`src/rtl/percept_bus_pkg.sv`:
```
// Shared types and constants for the percept broadcast-line scheduler.
// Build option: define PERCEPT_BUS_PARITY_EN to append an even-parity bit to
// every frame. The percept_if nodes must be built with the same setting.
package percept_bus_pkg;

  localparam int unsigned ADDR_W = 8;
  localparam int unsigned DATA_W = 8;

`ifdef PERCEPT_BUS_PARITY_EN
  localparam int unsigned FRAME_BITS = 18;
`else
  localparam int unsigned FRAME_BITS = 17;
`endif

  // Level the broadcast line rests at between frames
  localparam logic LINE_IDLE = 1'b1;

  typedef enum logic [2:0] {
    ST_IDLE,
    ST_START,
    ST_ADDR,
    ST_DATA,
    ST_PAR,
    ST_GAP
  } bus_state_e;

  // Even parity over the whole payload: XOR of all address and data bits
  function automatic logic even_parity(input logic [ADDR_W-1:0] addr,
                                       input logic [DATA_W-1:0] data);
    return ^{addr, data};
  endfunction

endpackage

```
`src/rtl/percept_bus_sched_arb.sv`:
```
// percept_rr_arb: combinational N_REQ-way round-robin picker.
// Ports:
//   valid - request vector
//   ptr   - index of the last granted requester (search starts at ptr+1)
//   grant - one-hot grant, all zero when nothing is valid
//   idx   - binary index of the granted requester (0 when nothing is valid)
module percept_rr_arb
  import percept_bus_pkg::*;
#(
  parameter int unsigned N_REQ = 2,
  parameter int unsigned IDW   = 1
) (
  input  logic [N_REQ-1:0] valid,
  input  logic [IDW-1:0]   ptr,
  output logic [N_REQ-1:0] grant,
  output logic [IDW-1:0]   idx
);

  logic           found;
  logic [IDW-1:0] cand;

  // Walk the ring starting just after ptr; first valid entry wins
  always_comb begin
    grant = '0;
    idx   = '0;
    found = 1'b0;
    cand  = '0;
    for (int unsigned k = 1; k <= N_REQ; k++) begin
      cand = IDW'((32'(ptr) + k) % N_REQ);
      if (!found && valid[cand]) begin
        found       = 1'b1;
        grant[cand] = 1'b1;
        idx         = cand;
      end
    end
  end

endmodule

```
`src/rtl/percept_bus_sched.sv`:
```
// percept_bus_sched: sole driver of the percept_if broadcast serial line.
// Grants requesters round-robin and sends each grant as one frame:
// start bit (0), address MSB first, data MSB first, [parity], then an
// idle-high guard gap of GAP cycles.
// Build option: PERCEPT_BUS_PARITY_EN adds an even-parity bit after the data.
// Ports:
//   clk, nRst           - clock, asynchronous active-low reset
//   req_valid[i]        - requester i has a frame pending
//   req_addr/req_data   - byte i in bits [8i+7:8i]
//   req_ack[i]          - one-cycle pulse when requester i's frame is captured
//   grant_id            - index of the requester being sent (held afterwards)
//   busy                - high from start bit through end of guard gap
//   frame_done          - pulse on first idle-high cycle after the last frame bit
//   serial_out          - broadcast line, idle high
module percept_bus_sched
  import percept_bus_pkg::*;
#(
  parameter int unsigned N_REQ = 2,
  parameter int unsigned GAP   = 2,
  parameter int unsigned IDW   = (N_REQ > 1) ? $clog2(N_REQ) : 1
) (
  input  logic                    clk,
  input  logic                    nRst,
  input  logic [N_REQ-1:0]        req_valid,
  input  logic [ADDR_W*N_REQ-1:0] req_addr,
  input  logic [DATA_W*N_REQ-1:0] req_data,
  output logic [N_REQ-1:0]        req_ack,
  output logic [IDW-1:0]          grant_id,
  output logic                    busy,
  output logic                    frame_done,
  output logic                    serial_out
);

  localparam int unsigned BCW = 3;
  localparam int unsigned GCW = 4;

  bus_state_e        state;
  logic [IDW-1:0]    ptr;
  logic [ADDR_W-1:0] addr_q;
  logic [DATA_W-1:0] data_q;
  logic [BCW-1:0]    bit_cnt;
  logic [GCW-1:0]    gap_cnt;

  logic [N_REQ-1:0]  arb_grant;
  logic [IDW-1:0]    arb_idx;

  percept_rr_arb #(
    .N_REQ (N_REQ),
    .IDW   (IDW)
  ) u_arb (
    .valid (req_valid),
    .ptr   (ptr),
    .grant (arb_grant),
    .idx   (arb_idx)
  );

  // Frame sequencer; every output is loaded with the value for the state
  // being entered so the line and status change together with the state.
  always_ff @(posedge clk or negedge nRst) begin
    if (!nRst) begin
      state      <= ST_IDLE;
      ptr        <= IDW'(N_REQ - 1);
      addr_q     <= '0;
      data_q     <= '0;
      bit_cnt    <= '0;
      gap_cnt    <= '0;
      serial_out <= LINE_IDLE;
      req_ack    <= '0;
      busy       <= 1'b0;
      frame_done <= 1'b0;
      grant_id   <= '0;
    end else begin
      req_ack    <= '0;
      frame_done <= 1'b0;
      case (state)
        ST_IDLE: begin
          if (|req_valid) begin
            addr_q     <= req_addr[32'(arb_idx)*ADDR_W +: ADDR_W];
            data_q     <= req_data[32'(arb_idx)*DATA_W +: DATA_W];
            req_ack    <= arb_grant;
            grant_id   <= arb_idx;
            ptr        <= arb_idx;
            busy       <= 1'b1;
            serial_out <= 1'b0;
            state      <= ST_START;
          end else begin
            serial_out <= LINE_IDLE;
          end
        end
        ST_START: begin
          bit_cnt    <= BCW'(ADDR_W - 1);
          serial_out <= addr_q[ADDR_W-1];
          state      <= ST_ADDR;
        end
        ST_ADDR: begin
          if (bit_cnt == '0) begin
            bit_cnt    <= BCW'(DATA_W - 1);
            serial_out <= data_q[DATA_W-1];
            state      <= ST_DATA;
          end else begin
            bit_cnt    <= bit_cnt - BCW'(1);
            serial_out <= addr_q[bit_cnt - BCW'(1)];
          end
        end
        ST_DATA: begin
          if (bit_cnt == '0) begin
`ifdef PERCEPT_BUS_PARITY_EN
            serial_out <= even_parity(addr_q, data_q);
            state      <= ST_PAR;
`else
            serial_out <= LINE_IDLE;
            frame_done <= 1'b1;
            gap_cnt    <= GCW'(GAP - 1);
            state      <= ST_GAP;
`endif
          end else begin
            bit_cnt    <= bit_cnt - BCW'(1);
            serial_out <= data_q[bit_cnt - BCW'(1)];
          end
        end
        ST_PAR: begin
          serial_out <= LINE_IDLE;
          frame_done <= 1'b1;
          gap_cnt    <= GCW'(GAP - 1);
          state      <= ST_GAP;
        end
        ST_GAP: begin
          serial_out <= LINE_IDLE;
          if (gap_cnt == '0) begin
            busy  <= 1'b0;
            state <= ST_IDLE;
          end else begin
            gap_cnt <= gap_cnt - GCW'(1);
          end
        end
        default: begin
          serial_out <= LINE_IDLE;
          busy       <= 1'b0;
          state      <= ST_IDLE;
        end
      endcase
    end
  end

endmodule

```
`config.mk`:
```
export PLATFORM = ihp-sg13g2
export DESIGN_NAME = percept_bus_sched
export DESIGN_NICKNAME = d
export VERILOG_FILES = /design/src/rtl/percept_bus_pkg.sv /design/src/rtl/percept_bus_sched_arb.sv /design/src/rtl/percept_bus_sched.sv
export SDC_FILE = /design/constraint.sdc
export NUM_CORES = 1
export LEC_CHECK = 0
export BUFFER_PORTS_ARGS = -buffer_cell sg13g2_buf_2
export CAP_MARGIN = 10
export CORE_ASPECT_RATIO = 0.8
export CORE_MARGIN = 24
export CORE_UTILIZATION = 54
export DETAILED_ROUTE_END_ITERATION = 8
export GPL_TIMING_DRIVEN = 0
export HOLD_SLACK_MARGIN = 0.03
export PLACE_DENSITY = 0.81
export SETUP_SLACK_MARGIN = 0.15
export SYNTH_ARGS = -nofsm -noshare
export SYNTH_HDL_FRONTEND = slang
export SYNTH_HIERARCHICAL = 1
export SYNTH_SLANG_ARGS = --single-unit
```
`constraint.sdc`:
```
create_clock -name clk -period 1.3 [get_ports clk]
set_clock_uncertainty 0.1 [all_clocks]
set_input_delay 0.195 -clock clk [delete_from_list [all_inputs] [get_ports clk]]
set_output_delay 0.195 -clock clk [all_outputs]
set_load 0.05 [all_outputs]
```
======== Yosys cells after proc, flatten, opt, wreduce, memory -nomap -nowiden ========
Cells that the tools add are included.
operators by class
  add/subtract/negate cells ............... 4
  $lt $le $gt $ge ......................... 5
  equal/unequal tests ..................... 11
  shift operators ......................... 2
  muxes and demuxes ....................... 39
  bitwise logic cells ..................... 2
  reductions and logical operators ........ 16
operators with widths
  kind                   number
  $shiftx A16 B5 Y8      2
  $mux W3                6
  $pmux W3 S6            1
  $mux W1                17
  $ne A2 B2 Y1 const B   6
  $pmux W4 S3            1
  $pmux W3 S3            1
  $mux W2                4
  $mux W4                2
  $bmux W1 S3            2
  $eq A3 B2 Y1 const B   2
  $eq A3 B3 Y1 const B   2
  $logic_not A3 Y1       2
  $reduce_and A3 Y1      2
  $reduce_bool A3 Y1     2
  $logic_not A4 Y1       1
  $lt A1 B2 Y1 const B   2
  $lt A3 B4 Y1 const B   1
  $pmux W1 S4            1
  $reduce_and A2 Y1      2
  $reduce_and A4 Y1      1
  $reduce_or A4 Y1       1
  $sub A4 B1 Y4 const B  1
  $eq A3 B1 Y1 const B   1
  11 further kinds       16
storage, ports and cells
  bits in registers ....................... 33
  input bits .............................. 36
  output and inout port bits .............. 6
  logic and storage cells ................. 90

======== Depth between registers and ports, before layout ========
Gate-level depths: netlist of run 1.
  depth in word-level cells ............... 10
  gate-level depth with buffers ........... 7
  depth with buffers taken out ............ 5

======== Modules after synthesis ========
The synthesis of run 1 kept the hierarchy.
by module, submodules not included
  module             times used  cells an instance  area an instance (um2)  seq. area each (um2)
  percept_bus_sched  1           193                3091.6                  1616.6
  percept_rr_arb     1           5                  39.9                    0.0

======== Worst setup path before layout of run 1 ========
Ideal clock, no wire load.
  path type ............................... reg2reg
  from .................................... reg bit_cnt[0]
  to ...................................... reg gap_cnt[1]
  setup time .............................. 0.119 ns
  arrival ................................. 0.823 ns
  data required time ...................... 1.081 ns
  path slack .............................. 0.258 ns
  cell stages (with the launch flop) ...... 6
  buffers on the path ..................... 0
  period minus slack after synthesis ...... 1.042 ns
  cell sequence ........................... dfrbpq_1 nor3_2 nand4_1 o21ai_1 o21ai_1 a21o_1
on the way
  cells in the longest elaborated chain, start to end .. 3
RTL lines
  element                             line                      text
  start, declared                     percept_bus_sched.sv:41   logic [BCW-1:0] bit_cnt;
  start signal, assigned              percept_bus_sched.sv:91   bit_cnt <= BCW'(ADDR_W - 1);
  start signal, assigned              percept_bus_sched.sv:97   bit_cnt <= BCW'(DATA_W - 1);
  start signal, assigned              percept_bus_sched.sv:101  bit_cnt <= bit_cnt - BCW'(1);
  $logic_not A3 Y1                    percept_bus_sched.sv:106  if (bit_cnt == '0) begin
  $ne A2 B2 Y1 (no source line)       n/a
  $reduce_and A3 Y1 (no source line)  n/a
  end signal, assigned                percept_bus_sched.sv:113  gap_cnt <= GCW'(GAP - 1);
  end signal, assigned                percept_bus_sched.sv:124  gap_cnt <= GCW'(GAP - 1);
  end signal, assigned                percept_bus_sched.sv:133  gap_cnt <= gap_cnt - GCW'(1);
  end, declared                       percept_bus_sched.sv:42   logic [GCW-1:0] gap_cnt;
Every way passes these cells.
A chain may end at the register's enable or synchronous reset.

======== Worst setup path after layout of run 1 ========
  from .................................... reg bit_cnt[1]
  to ...................................... reg serial_out
on the way
  cells in the longest elaborated chain, start to end .. 5
  elaborated cells between the ends (all ways) .. 9
  classes of those cells .................. add/sub: 1; mux: 7; reduce/logical: 1
RTL lines
  element                                line                                                text
  $sub A3 B1 Y3                          percept_bus_sched.sv:102, percept_bus_sched.sv:118
  $bmux W1 S3, on equally long branches  percept_bus_sched.sv:118, percept_bus_sched.sv:102
  $mux W1, on equally long branches      percept_bus_sched.sv:118, percept_bus_sched.sv:102
  $mux W1, on equally long branches      percept_bus_sched.sv:106, percept_bus_sched.sv:96
  $pmux W1 S4 *                          percept_bus_sched.sv:75                             case (state)
  end signal, assigned                   percept_bus_sched.sv:92                             serial_out <= addr_q[ADDR_W-1];
  end signal, assigned                   percept_bus_sched.sv:102                            serial_out <= addr_q[bit_cnt - BCW'(1)];
  end signal, assigned                   percept_bus_sched.sv:118                            serial_out <= data_q[bit_cnt - BCW'(1)];
  end, declared                          percept_bus_sched.sv:31                             output logic serial_out
Every way passes the cells marked *; elsewhere a longest branch is shown, timed or not. The select of a mux whose other input is x is not followed.

==> metrics.md, run 1 <==
| Metric | Value |
|---|---|
| H-Tree Depth | 3 |
| Bufs on Longest Clock Path | 2 |
| RSZ-0062 raised after global routing | true |
| Largest net degree at the start of global routing | 9 |
| Clk slew on worst S/H paths | 0.04 ns |
| Crit path arrival time | 1.26 ns |
| Final GP Congestion | 0.531 |
| HP Class | primary input to flip-flop |
| Final period util | 96.9% |
| Yosys reg bits | 33 |
| Post-synthesis sequential area ratio | 51.6% |
| Gr ovfl total | 0 |
| Synth Flop Type | dfrbpq_1 |
| Diode count | 0 |
| Peak supply drop | 0.00757 V |
| Number of global-route vias before repair | 1,762 |
| Yosys warnings | 4 |
| GRT Resource Usage Total | 6.37% |
| Reg2reg end | serial_out |
| Clock Sinks | 33 |
| R2R setup slack | 0.04 ns |
| Layout cell share with drive strength beyond 1 | 28.2% |
| Crit path launch type | flip-flop |
| Core Region | 0.00546 mm2 |
| Relative slew slack | 90.3% |
| GRT Metal2 Usage | 14.6% |
| Initial DRC count | 123 |
| Final setup vio count | 0 |
| CTS tree | done |
| Input/output buffers | 41 |
| GRT Metal4 Usage | 0.0583% |
| Req. time, crit path | 1.30 ns |
| Design area | 0.00412 mm2 |
| Max-slew violation count | 0 |
| Period minus WS final | 1.26 ns |
| Clock Power Share | 12.8% |
| WL/cell | 25.1 um |
| Final net count | 318 |
| Most frequent cells in the layout | buf_2, a21oi_1, dfrbpq_1 |
| Max Cap Violations | 0 |
| Syn_area_per_cell | 15.8 um2 |
| Worst-path maximum fanout | 7 |
| Die Wd | 133 um |
| Tot Pwr | 4.13 mW |
| Metal3 usage | 11.1% |
| Inserted Clock Buffers | 9 |
| Slew @ Worst Pin | 0.243 ns |
| WS Path Type | flip-flop to flip-flop |
| Worst-case reg-to-reg path depth | 7 |
| Pint | 2.92 mW |
| Via count | 1,739 |
| Worst R2R Start | bit_cnt[1] |
| Crit. End Element | flip-flop |
| # DRC | 0 |
| Setup crit end | serial_out |
| Number of cell rows | 17 |
| Global-route wire length before repair | 11,000 um |
| Max-fanout violation count | 0 |
| Combinational cell fraction of total power | 35.0% |
| DIE HEIGHT | 116 um |
| FMAX | 0.794 GHz |
| CP startpoint | bit_cnt[1] |
| Initial antenna violation count | 0 |
| Leak | 116 nW |
| Layout area overhead | 31.6% |
| Hold violation count in the final report | 0 |
| Die area | 0.0155 mm2 |
| Syn nets | 234 |
| Tap cells | 0 |
| Clock Latency Late Sink | 0.23 ns |
| Vias/cell | 6.06 |
| Total Wirelength | 7210 um |
| GRT Max-Usage Layer | Metal2 |
| P_sw | 1.21 mW |
| Yosys cell types | 24 |
| Netlist Area Pre-Place | 0.00313 mm2 |
| Io pins | 42 |
| Sw Ratio | 29.4% |
| Post-DP HPWL | 4990 um |
| Router iterations before antenna repair | 4 |
| Seq pwr share | 52.2% |
| Antenna viol nets, final | 0 |
| Area after DPL | 0.00362 mm2 |
| Root Driver | buf_4 |
| P per Cell Area | 1000 mW/mm2 |
| Initial Utilization | 57.4% |
| Most common cell after layout, fill and taps aside | buf_2 |
| Mapped Cells | 198 |
| Status | finished, final reports clean |
| Util after Layout | 75.5% |
## synthesized netlist by cell type, types with 2 or more instances
library cell | count | area share (%)
o21ai_1 | 15 | 4.3
buf_1 | 10 | 2.3
a21o_1 | 2 | 0.81
nor4_1 | 3 | 1.0
nor2_1 | 22 | 5.1
mux2_1 | 5 | 2.9
a221oi_1 | 2 | 0.93
nand2_1 | 7 | 1.6
nand3_1 | 3 | 0.87
inv_1 | 13 | 2.3
nor3_1 | 4 | 1.2
a22oi_1 | 3 | 1.0
buf_2 | 2 | 0.58
and2_1 | 7 | 2.0
nor2b_1 | 18 | 5.2
dfrbpq_1 | 33 | 52
a21oi_1 | 42 | 12
## timing repair
action	4_1_cts	5_1_grt
endpoints found under the setup margin	24	22
pin swaps	6	5
endpoints found under the hold margin	0	0
setup buffers	10	6
gates resized for setup	27	17
hold buffers	0	0
## registers in the layout, summed over array words and instances, names as in the netlist
signal,flops
state,3
grant_id,1
data_q,8
req_ack,2
gap_cnt,4
busy,1
ptr,1
frame_done,1
bit_cnt,3
addr_q,8
serial_out,1
## worst min-delay path by stage
stage / startpoint / to / slack [ns] / depth (start not counted)
floorplan: gap_cnt[3] / gap_cnt[3] / 0.17 / 1
global placement: gap_cnt[3] / gap_cnt[3] / 0.19 / 1
detailed placement: gap_cnt[3] / gap_cnt[3] / 0.19 / 1
CTS: req_addr[8] / addr_q[0] / 0.07 / 3
global route: req_addr[10] / addr_q[2] / 0.06 / 3
finish: req_addr[11] / addr_q[3] / 0.08 / 3
## worst max-delay path, stage by stage, from the launching register on
cell and delay [ns]:
dfrbpq_2 0.20, buf_8 0.08, buf_16 0.07, mux2_1 0.13, a221oi_1 0.07, or4_1 0.18
a221oi_1 0.23, nor2_1 0.08
## power groups by stage
stage	registers (mW)	clock network, mW	logic [mW]
after floorplan	2.15	0	0.772
after global placement	2.14	0	1.06
after detailed placement	2.14	0	1.12
after CTS	2.14	0.536	1.29
after global routing	2.19	0.590	1.58
final	2.16	0.528	1.45
## per-stage QoR
step	TNS, ns	cells	hold WS [ns]	setup slack, ns
after detailed placement	-2.16	255	0.189	-0.160
after floorplan	0	198	0.174	0.258
after global routing	-0.0179	287	0.0607	-0.0179
final	0	287	0.0801	0.0409
after CTS	0	281	0.0739	0.122
after global placement	0	239	0.190	0.0146
## kinds of logic after synthesis
kind of cell	share of synthesized area (%)
buffers and inverters	5.62
AO/OA/AOI/OAI	19.3
AND/OR/NAND/NOR	19.4
multiplexers	4.11
flip-flops	51.6
## per-layer routing
| metal | wire length (um) | vias up |
|---|---|---|
| Metal5 | 12 | - |
| Metal4 | 533 | 2 |
| Metal3 | 3370 | 88 |
| Metal2 | 3290 | 766 |
| Metal1 | - | 883 |
## cell type report
| class | count | area, um2 |
|---|---|---|
| Multi-Input combinational cell | 139 | 1360 |
| Clock inverter | 7 | 38.1 |
| Inverter | 13 | 72.6 |
| Sequential cell | 33 | 1630 |
| Buffer | 13 | 156 |
| Timing Repair Buffer | 73 | 738 |
| Fill cell | 230 | 1340 |
| Clock buffer | 9 | 131 |
(Power assumes the default switching activity.)
==> run 2: changes to the inputs <==
--- a/config.mk
+++ b/config.mk
@@ -9,11 +9,10 @@
 export CAP_MARGIN = 10
 export CORE_ASPECT_RATIO = 0.8
 export CORE_MARGIN = 24
-export CORE_UTILIZATION = 54
+export CORE_UTILIZATION = 40
 export DETAILED_ROUTE_END_ITERATION = 8
 export GPL_TIMING_DRIVEN = 0
 export HOLD_SLACK_MARGIN = 0.03
-export PLACE_DENSITY = 0.81
 export SETUP_SLACK_MARGIN = 0.15
 export SYNTH_ARGS = -nofsm -noshare
 export SYNTH_HDL_FRONTEND = slang
==> run 2 against run 1 <==
Worst setup slack improved by 0.074 ns; cell area is 1.0% lower; combinational power down 5%; sequential power hardly changed; global-route usage is 1.1 points lower; register-to-register slack improved by 0.07 ns; non-clock buffer count decreased by 3; flip-flop and latch count is the same; clock power shrank 3%; power fell by 2.4%; critical endpoint unchanged; largest power group unchanged.
==> metrics.md, run 2 (synthesis gave the netlist of run 1 again) <==
| Metric | Value |
|---|---|
| Largest net degree at the start of global routing | 9 (unchanged) |
| Initial antenna violation count | 0 (unchanged) |
| Final GP Congestion | 0.518 (was 0.531) |
| Combinational cell fraction of total power | 34.1% (was 35.0%) |
| Input/output buffers | 41 (unchanged) |
| Io pins | 42 (unchanged) |
| Root Driver | buf_4 (unchanged) |
| Router iterations before antenna repair | 4 (unchanged) |
| CTS tree | done (unchanged) |
| Leak | 236 nW (was 116 nW) |
| Relative slew slack | 90.9% (was 90.3%) |
| Number of cell rows | 20 (was 17) |
| Crit-path cells | buf_8, buf_16, mux2_1, nor3_1, or4_1, a221oi_1, nor2_1 (was buf_8, buf_16, mux2_1, a221oi_1, or4_1, a221oi_1, nor2_1) |
| Area occupied by multi-input gates | 0.00135 mm2 (was 0.00136 mm2) |
| Regs by FF count | addr_q (8), data_q (8), gap_cnt (4) (unchanged) |
| P per Cell Area | 989 mW/mm2 (was 1000 mW/mm2) |
| Diode count | 0 (unchanged) |
| Final net count | 315 (was 318) |
| Design area | 0.00408 mm2 (was 0.00412 mm2) |
| Die area | 0.0187 mm2 (was 0.0155 mm2) |
| WL/cell | 24.5 um (was 25.1 um) |
| Pint | 2.89 mW (was 2.92 mW) |
| Slowest-stage cell, CP | or4_1 (was a221oi_1) |
| Layout cell share with drive strength beyond 1 | 27.5% (was 28.2%) |
| Post-DP HPWL | 5250 um (was 4990 um) |
| Req. time, crit path | 1.30 ns (about the same) |
| HP Class | primary input to flip-flop (unchanged) |
| Crit. End Element | flip-flop (unchanged) |
| Clock Latency Late Sink | 0.22 ns (was 0.23 ns) |
| Peak supply drop | 0.00973 V (was 0.00757 V) |
| Fin Hold WS | 0.0879 ns (was 0.0801 ns) |
| Initial Utilization | 41.9% (was 57.4%) |
| Vias/cell | 5.77 (was 6.06) |
| Clk slew on worst S/H paths | 0.04 ns (about the same) |
| Tot Pwr | 4.03 mW (was 4.13 mW) |
| H-Tree Depth | 3 (unchanged) |
| Worst setup margin | 0.115 ns (was 0.0409 ns) |
| Non-Filler Instances | 284 (was 287) |
| Die Wd | 147 um (was 133 um) |
| Gr ovfl total | 0 (unchanged) |
| Initial DRC count | 92 (was 123) |
| Inst Count DP | 255 (unchanged) |
| Util after Layout | 54.6% (was 75.5%) |
| Max Cap Violations | 0 (unchanged) |
| Worst-case reg-to-reg path depth | 7 (unchanged) |
| Layout area overhead | 30.2% (was 31.6%) |
| P_sw | 1.14 mW (was 1.21 mW) |
| Crit path arrival time | 1.19 ns (was 1.26 ns) |
| Most frequent cells in the layout | buf_2, a21oi_1, dfrbpq_1 (unchanged) |
| Clock Power Share | 12.7% (was 12.8%) |
| Slew @ Worst Pin | 0.227 ns (was 0.243 ns) |
| Sw Ratio | 28.2% (was 29.4%) |
| Area after DPL | 0.00362 mm2 (unchanged) |
| Hold violation count in the final report | 0 (unchanged) |
| Pre-CTS setup slack | -0.139 ns (was -0.160 ns) |
| Status | finished, final reports clean (unchanged) |
| R2R setup slack | 0.11 ns (was 0.04 ns) |
| Core Region | 0.00748 mm2 (was 0.00546 mm2) |
| DIE HEIGHT | 127 um (was 116 um) |
| Antenna viol nets, final | 0 (unchanged) |
| Via count | 1,640 (was 1,739) |
| Max-slew violation count | 0 (unchanged) |
| Crit path launch type | flip-flop (unchanged) |
| Total Wirelength | 6960 um (was 7210 um) |
| FMAX | 0.844 GHz (was 0.794 GHz) |
| RSZ-0062 raised after global routing | true (unchanged) |
| Number of global-route vias before repair | 1,731 (was 1,762) |
| Worst stage delay on the critical path | 0.21 ns (was 0.23 ns) |
| FILL cells | 433 (was 230) |
| Clock Sinks | 33 (unchanged) |
| Seq pwr share | 53.2% (was 52.2%) |
| WS Path Type | flip-flop to flip-flop (unchanged) |
| Final period util | 91.2% (was 96.9%) |
| Tap cells | 0 (unchanged) |
| Bufs on Longest Clock Path | 2 (unchanged) |
| Most common cell after layout, fill and taps aside | buf_2 (unchanged) |
| GRT Resource Usage Total | 5.24% (was 6.37%) |
| # DRC | 0 (unchanged) |
| Worst-path maximum fanout | 7 (unchanged) |
| Inserted Clock Buffers | 9 (unchanged) |
| Final setup vio count | 0 (unchanged) |
| Sequential cell area | 0.00163 mm2 (about the same) |
| Setup_tns | 0 ns (unchanged) |
| Worst hold stages | 3 (unchanged) |
| Global-route wire length before repair | 10,900 um (was 11,000 um) |
| Period minus WS final | 1.19 ns (was 1.26 ns) |
| Max-fanout violation count | 0 (unchanged) |
==> run 2: cell count changes in the layout (fill, tap and decap cells not counted), sizes merged <==
cell / change
buf: -3
==> run 2: final cells by class <==
type / count / share of cell area, %
inverter: 13 / 1.78
clock inverter: 7 / 0.934
clock buffer: 9 / 3.20
buffer: 13 / 3.25
multi-input combinational: 139 / 33.1
sequential: 33 / 39.9
timing repair buffer: 70 / 17.8
==> run 2: layer usage <==
| layer | GRT usage (%) | up-vias | share of wire (%) | wire, um |
|---|---|---|---|---|
| Metal4 | 0.0753 | 0 | 2.5 | 176 |
| Metal3 | 8.89 | 44 | 46 | 3190 |
| Metal5 | 0 | - | 0 | 0 |
| Metal2 | 12.4 | 720 | 52 | 3590 |
| Metal1 | - | 876 | - | - |
==> run 2: timing repair <==
item,in CTS,in global routing
gates resized for setup,21,20
hold buffers,0,0
setup endpoints to repair,22,23
pin swaps,3,4
setup buffers,8,5
==> run 2: worst max-delay path: cells and delay by family (launching register included) <==
family / cells / cell delay, ns
buffers and inverters: 2 / 0.15
and+or+nand+nor: 3 / 0.31
DFF: 1 / 0.20
muxes: 1 / 0.14
AOI/OAI and AO/OA: 1 / 0.17
==> run 2: worst paths after layout <==
kind	startpoint	to
worst max-delay path	bit_cnt[1]	serial_out
worst min-delay path	req_addr[12]	addr_q[4]
worst max register to register	bit_cnt[1]	serial_out
worst min register to register	addr_q[0]	addr_q[0]
max in group asynchronous	nRst	ptr
min in group asynchronous	nRst	state[1]
==> run 2: power groups by stage <==
stage          logic [mW]  registers (mW)  clock network (mW)
6_report             1.38            2.14               0.512
5_1_grt              1.53            2.18               0.569
4_1_cts              1.29            2.14               0.521
3_5_place_dp         1.14            2.14                   0
3_3_place_gp         1.08            2.14                   0
2_1_floorplan       0.772            2.15                   0
==> run 3: changes to the inputs <==
--- a/config.mk
+++ b/config.mk
@@ -13,8 +13,10 @@
 export DETAILED_ROUTE_END_ITERATION = 8
 export GPL_TIMING_DRIVEN = 0
 export HOLD_SLACK_MARGIN = 0.03
+export RECOVER_POWER = 100
 export SETUP_SLACK_MARGIN = 0.15
 export SYNTH_ARGS = -nofsm -noshare
 export SYNTH_HDL_FRONTEND = slang
 export SYNTH_HIERARCHICAL = 1
 export SYNTH_SLANG_ARGS = --single-unit
+export TNS_END_PERCENT = 30
==> run 3 against run 2 <==
Fmax is 1.8% lower; critical path depth unchanged; first-iteration DRC count fell by 21%; combinational power shrank 4%; global-route usage hardly changed; critical path type unchanged.
==> metrics.md, run 3 (synthesis gave the netlist of run 1 again) <==
| Metric | Value |
|---|---|
| RSZ-0062 raised after global routing | true (unchanged) |
| Tap cells | 0 (unchanged) |
| Final period util | 92.9% (was 91.2%) |
| Worst stage delay on the critical path | 0.21 ns (about the same) |
| Final GP Congestion | 0.518 (unchanged) |
| Period minus WS final | 1.21 ns (was 1.19 ns) |
| Sw Ratio | 28.3% (was 28.2%) |
| Peak supply drop | 0.00869 V (was 0.00973 V) |
| Slowest-stage cell, CP | or4_1 (unchanged) |
| Clock Latency Late Sink | 0.23 ns (was 0.22 ns) |
| Layout area overhead | 27.9% (was 30.2%) |
| Most frequent cells in the layout | a21oi_1, buf_2, buf_1 (was buf_2, a21oi_1, dfrbpq_1) |
| GRT Resource Usage Total | 5.24% (about the same) |
| Vias/cell | 5.93 (was 5.77) |
| Clk slew on worst S/H paths | 0.04 ns (about the same) |
| Slew @ Worst Pin | 0.229 ns (was 0.227 ns) |
| Global-route wire length before repair | 10,800 um (was 10,900 um) |
| Number of global-route vias before repair | 1,720 (was 1,731) |
| Leak | 239 nW (was 236 nW) |
| Area after DPL | 0.00362 mm2 (unchanged) |
| Req. time, crit path | 1.31 ns (was 1.30 ns) |
| Via count | 1,673 (was 1,640) |
| FMAX | 0.828 GHz (was 0.844 GHz) |
| Antenna viol nets, final | 0 (unchanged) |
| Hold violation count in the final report | 0 (unchanged) |
| Relative slew slack | 90.9% (about the same) |
| Setup_tns | 0 ns (unchanged) |
| Seq pwr share | 53.5% (was 53.2%) |
| Most common cell after layout, fill and taps aside | a21oi_1 (was buf_2) |
| Buf/Inv on CP | 2 (unchanged) |
| Worst setup margin | 0.0926 ns (was 0.115 ns) |
| Regs by FF count | addr_q (8), data_q (8), gap_cnt (4) (unchanged) |
| Initial antenna violation count | 0 (unchanged) |
| WS Path Type | flip-flop to flip-flop (unchanged) |
| Pint | 2.85 mW (was 2.89 mW) |
| Gr ovfl total | 0 (unchanged) |
| Final net count | 313 (was 315) |
| Crit path launch type | flip-flop (unchanged) |
| Crit-path cells | buf_8, buf_16, mux2_1, nor3_1, or4_1, a221oi_1, nor2_1 (unchanged) |
| Layout cell share with drive strength beyond 1 | 22.3% (was 27.5%) |
| Post-DP HPWL | 5250 um (unchanged) |
| Crit path arrival time | 1.21 ns (was 1.19 ns) |
| # DRC | 0 (unchanged) |
| Largest net degree at the start of global routing | 9 (unchanged) |
| Worst-path maximum fanout | 7 (unchanged) |
| P per Cell Area | 993 mW/mm2 (was 989 mW/mm2) |
| Crit. End Element | flip-flop (unchanged) |
| Core Region | 0.00748 mm2 (unchanged) |
| Final setup vio count | 0 (unchanged) |
| Max Cap Violations | 0 (unchanged) |
| WL/cell | 24.3 um (was 24.5 um) |
| Initial Utilization | 41.9% (unchanged) |
| Max-slew violation count | 0 (unchanged) |
| Initial DRC count | 73 (was 92) |
| Bufs on Longest Clock Path | 2 (unchanged) |
| P_sw | 1.12 mW (was 1.14 mW) |
| Hold Buf Count CTS | 0 (unchanged) |
| Inserted Clock Buffers | 9 (unchanged) |
| Die area | 0.0187 mm2 (unchanged) |
| Design area | 0.00400 mm2 (was 0.00408 mm2) |
| Io pins | 42 (unchanged) |
| Delay-heaviest family, CP | simple AND/OR/NAND/NOR gates (unchanged) |
| Input/output buffers | 41 (unchanged) |
| Status | finished, final reports clean (unchanged) |
| Diode count | 0 (unchanged) |
| Number of cell rows | 20 (unchanged) |
| Max-fanout violation count | 0 (unchanged) |
| Combinational cell fraction of total power | 33.5% (was 34.1%) |
| Total Wirelength | 6850 um (was 6960 um) |
| Root Driver | buf_4 (unchanged) |
| H-Tree Depth | 3 (unchanged) |
| DIE HEIGHT | 127 um (unchanged) |
| Tot Pwr | 3.97 mW (was 4.03 mW) |
| HP Class | primary input to flip-flop (unchanged) |
| Clock Power Share | 12.9% (was 12.7%) |
| Pre-CTS setup slack | -0.139 ns (unchanged) |
| Clock Sinks | 33 (unchanged) |
| Die Wd | 147 um (unchanged) |
| Router iterations before antenna repair | 4 (unchanged) |
| CTS tree | done (unchanged) |
==> run 3: changes by cell type in the layout (fill, tap and decap cells not counted), sizes merged <==
cell,change
buf,-2
==> run 3: final cells by class <==
type,count,area (um2)
clock inverter,7,38.1
multi-input combinational,139,1330
inverter,13,72.6
sequential,33,1620
timing repair buffer,68,682
buffer,13,131
fill,441,3470
clock buffer,9,131
==> run 3: path summary, 6_finish.rpt <==
path                         startpoint  slack (ns)  cells past startpoint         end
max                          bit_cnt[1]        0.09                      7  serial_out
min in group asynchronous          nRst        0.23                      2    state[1]
min reg2reg                  gap_cnt[3]        0.20                      1  gap_cnt[3]
max reg2reg                  bit_cnt[1]        0.09                      7  serial_out
min                        req_addr[12]        0.08                      3   addr_q[4]
max in group asynchronous          nRst        0.30                      4   data_q[0]
==> run 3: per-stage QoR <==
step,hold WS (ns),util [%],std cells
2_1_floorplan,0.174,-,198
3_3_place_gp,0.189,46.9,239
3_5_place_dp,0.195,48.4,255
4_1_cts,0.0836,52.5,277
5_1_grt,0.0788,53.6,282
6_report,0.0845,53.6,282
==> run 3: power by group through the flow <==
stage | clock, mW | combinational (mW) | sequential, mW
after detailed placement | 0 | 1.14 | 2.14
after floorplan | 0 | 0.772 | 2.15
after global routing | 0.569 | 1.49 | 2.17
after CTS | 0.521 | 1.28 | 2.14
final | 0.514 | 1.33 | 2.13
after global placement | 0 | 1.08 | 2.14
==> run 3: layer usage <==
layer,vias up,wire (um),track usage [%]
Metal1,872,-,-
Metal2,736,3470,12.5
Metal3,63,3150,8.83
Metal4,2,226,0.0753
Metal5,-,1,0
==> run 3: timing repair <==
action | in CTS | in global routing
resized for setup | 20 | 18
endpoints found under the hold margin | 0 | 0
pin swaps | 2 | 4
endpoints found under the setup margin | 22 | 25
setup buffers | 6 | 5
==> run 3: worst min-delay path, cell delays in order <==
cell and delay (ns):
buf_2 0.06, a21oi_1 0.07, a21oi_1 0.06
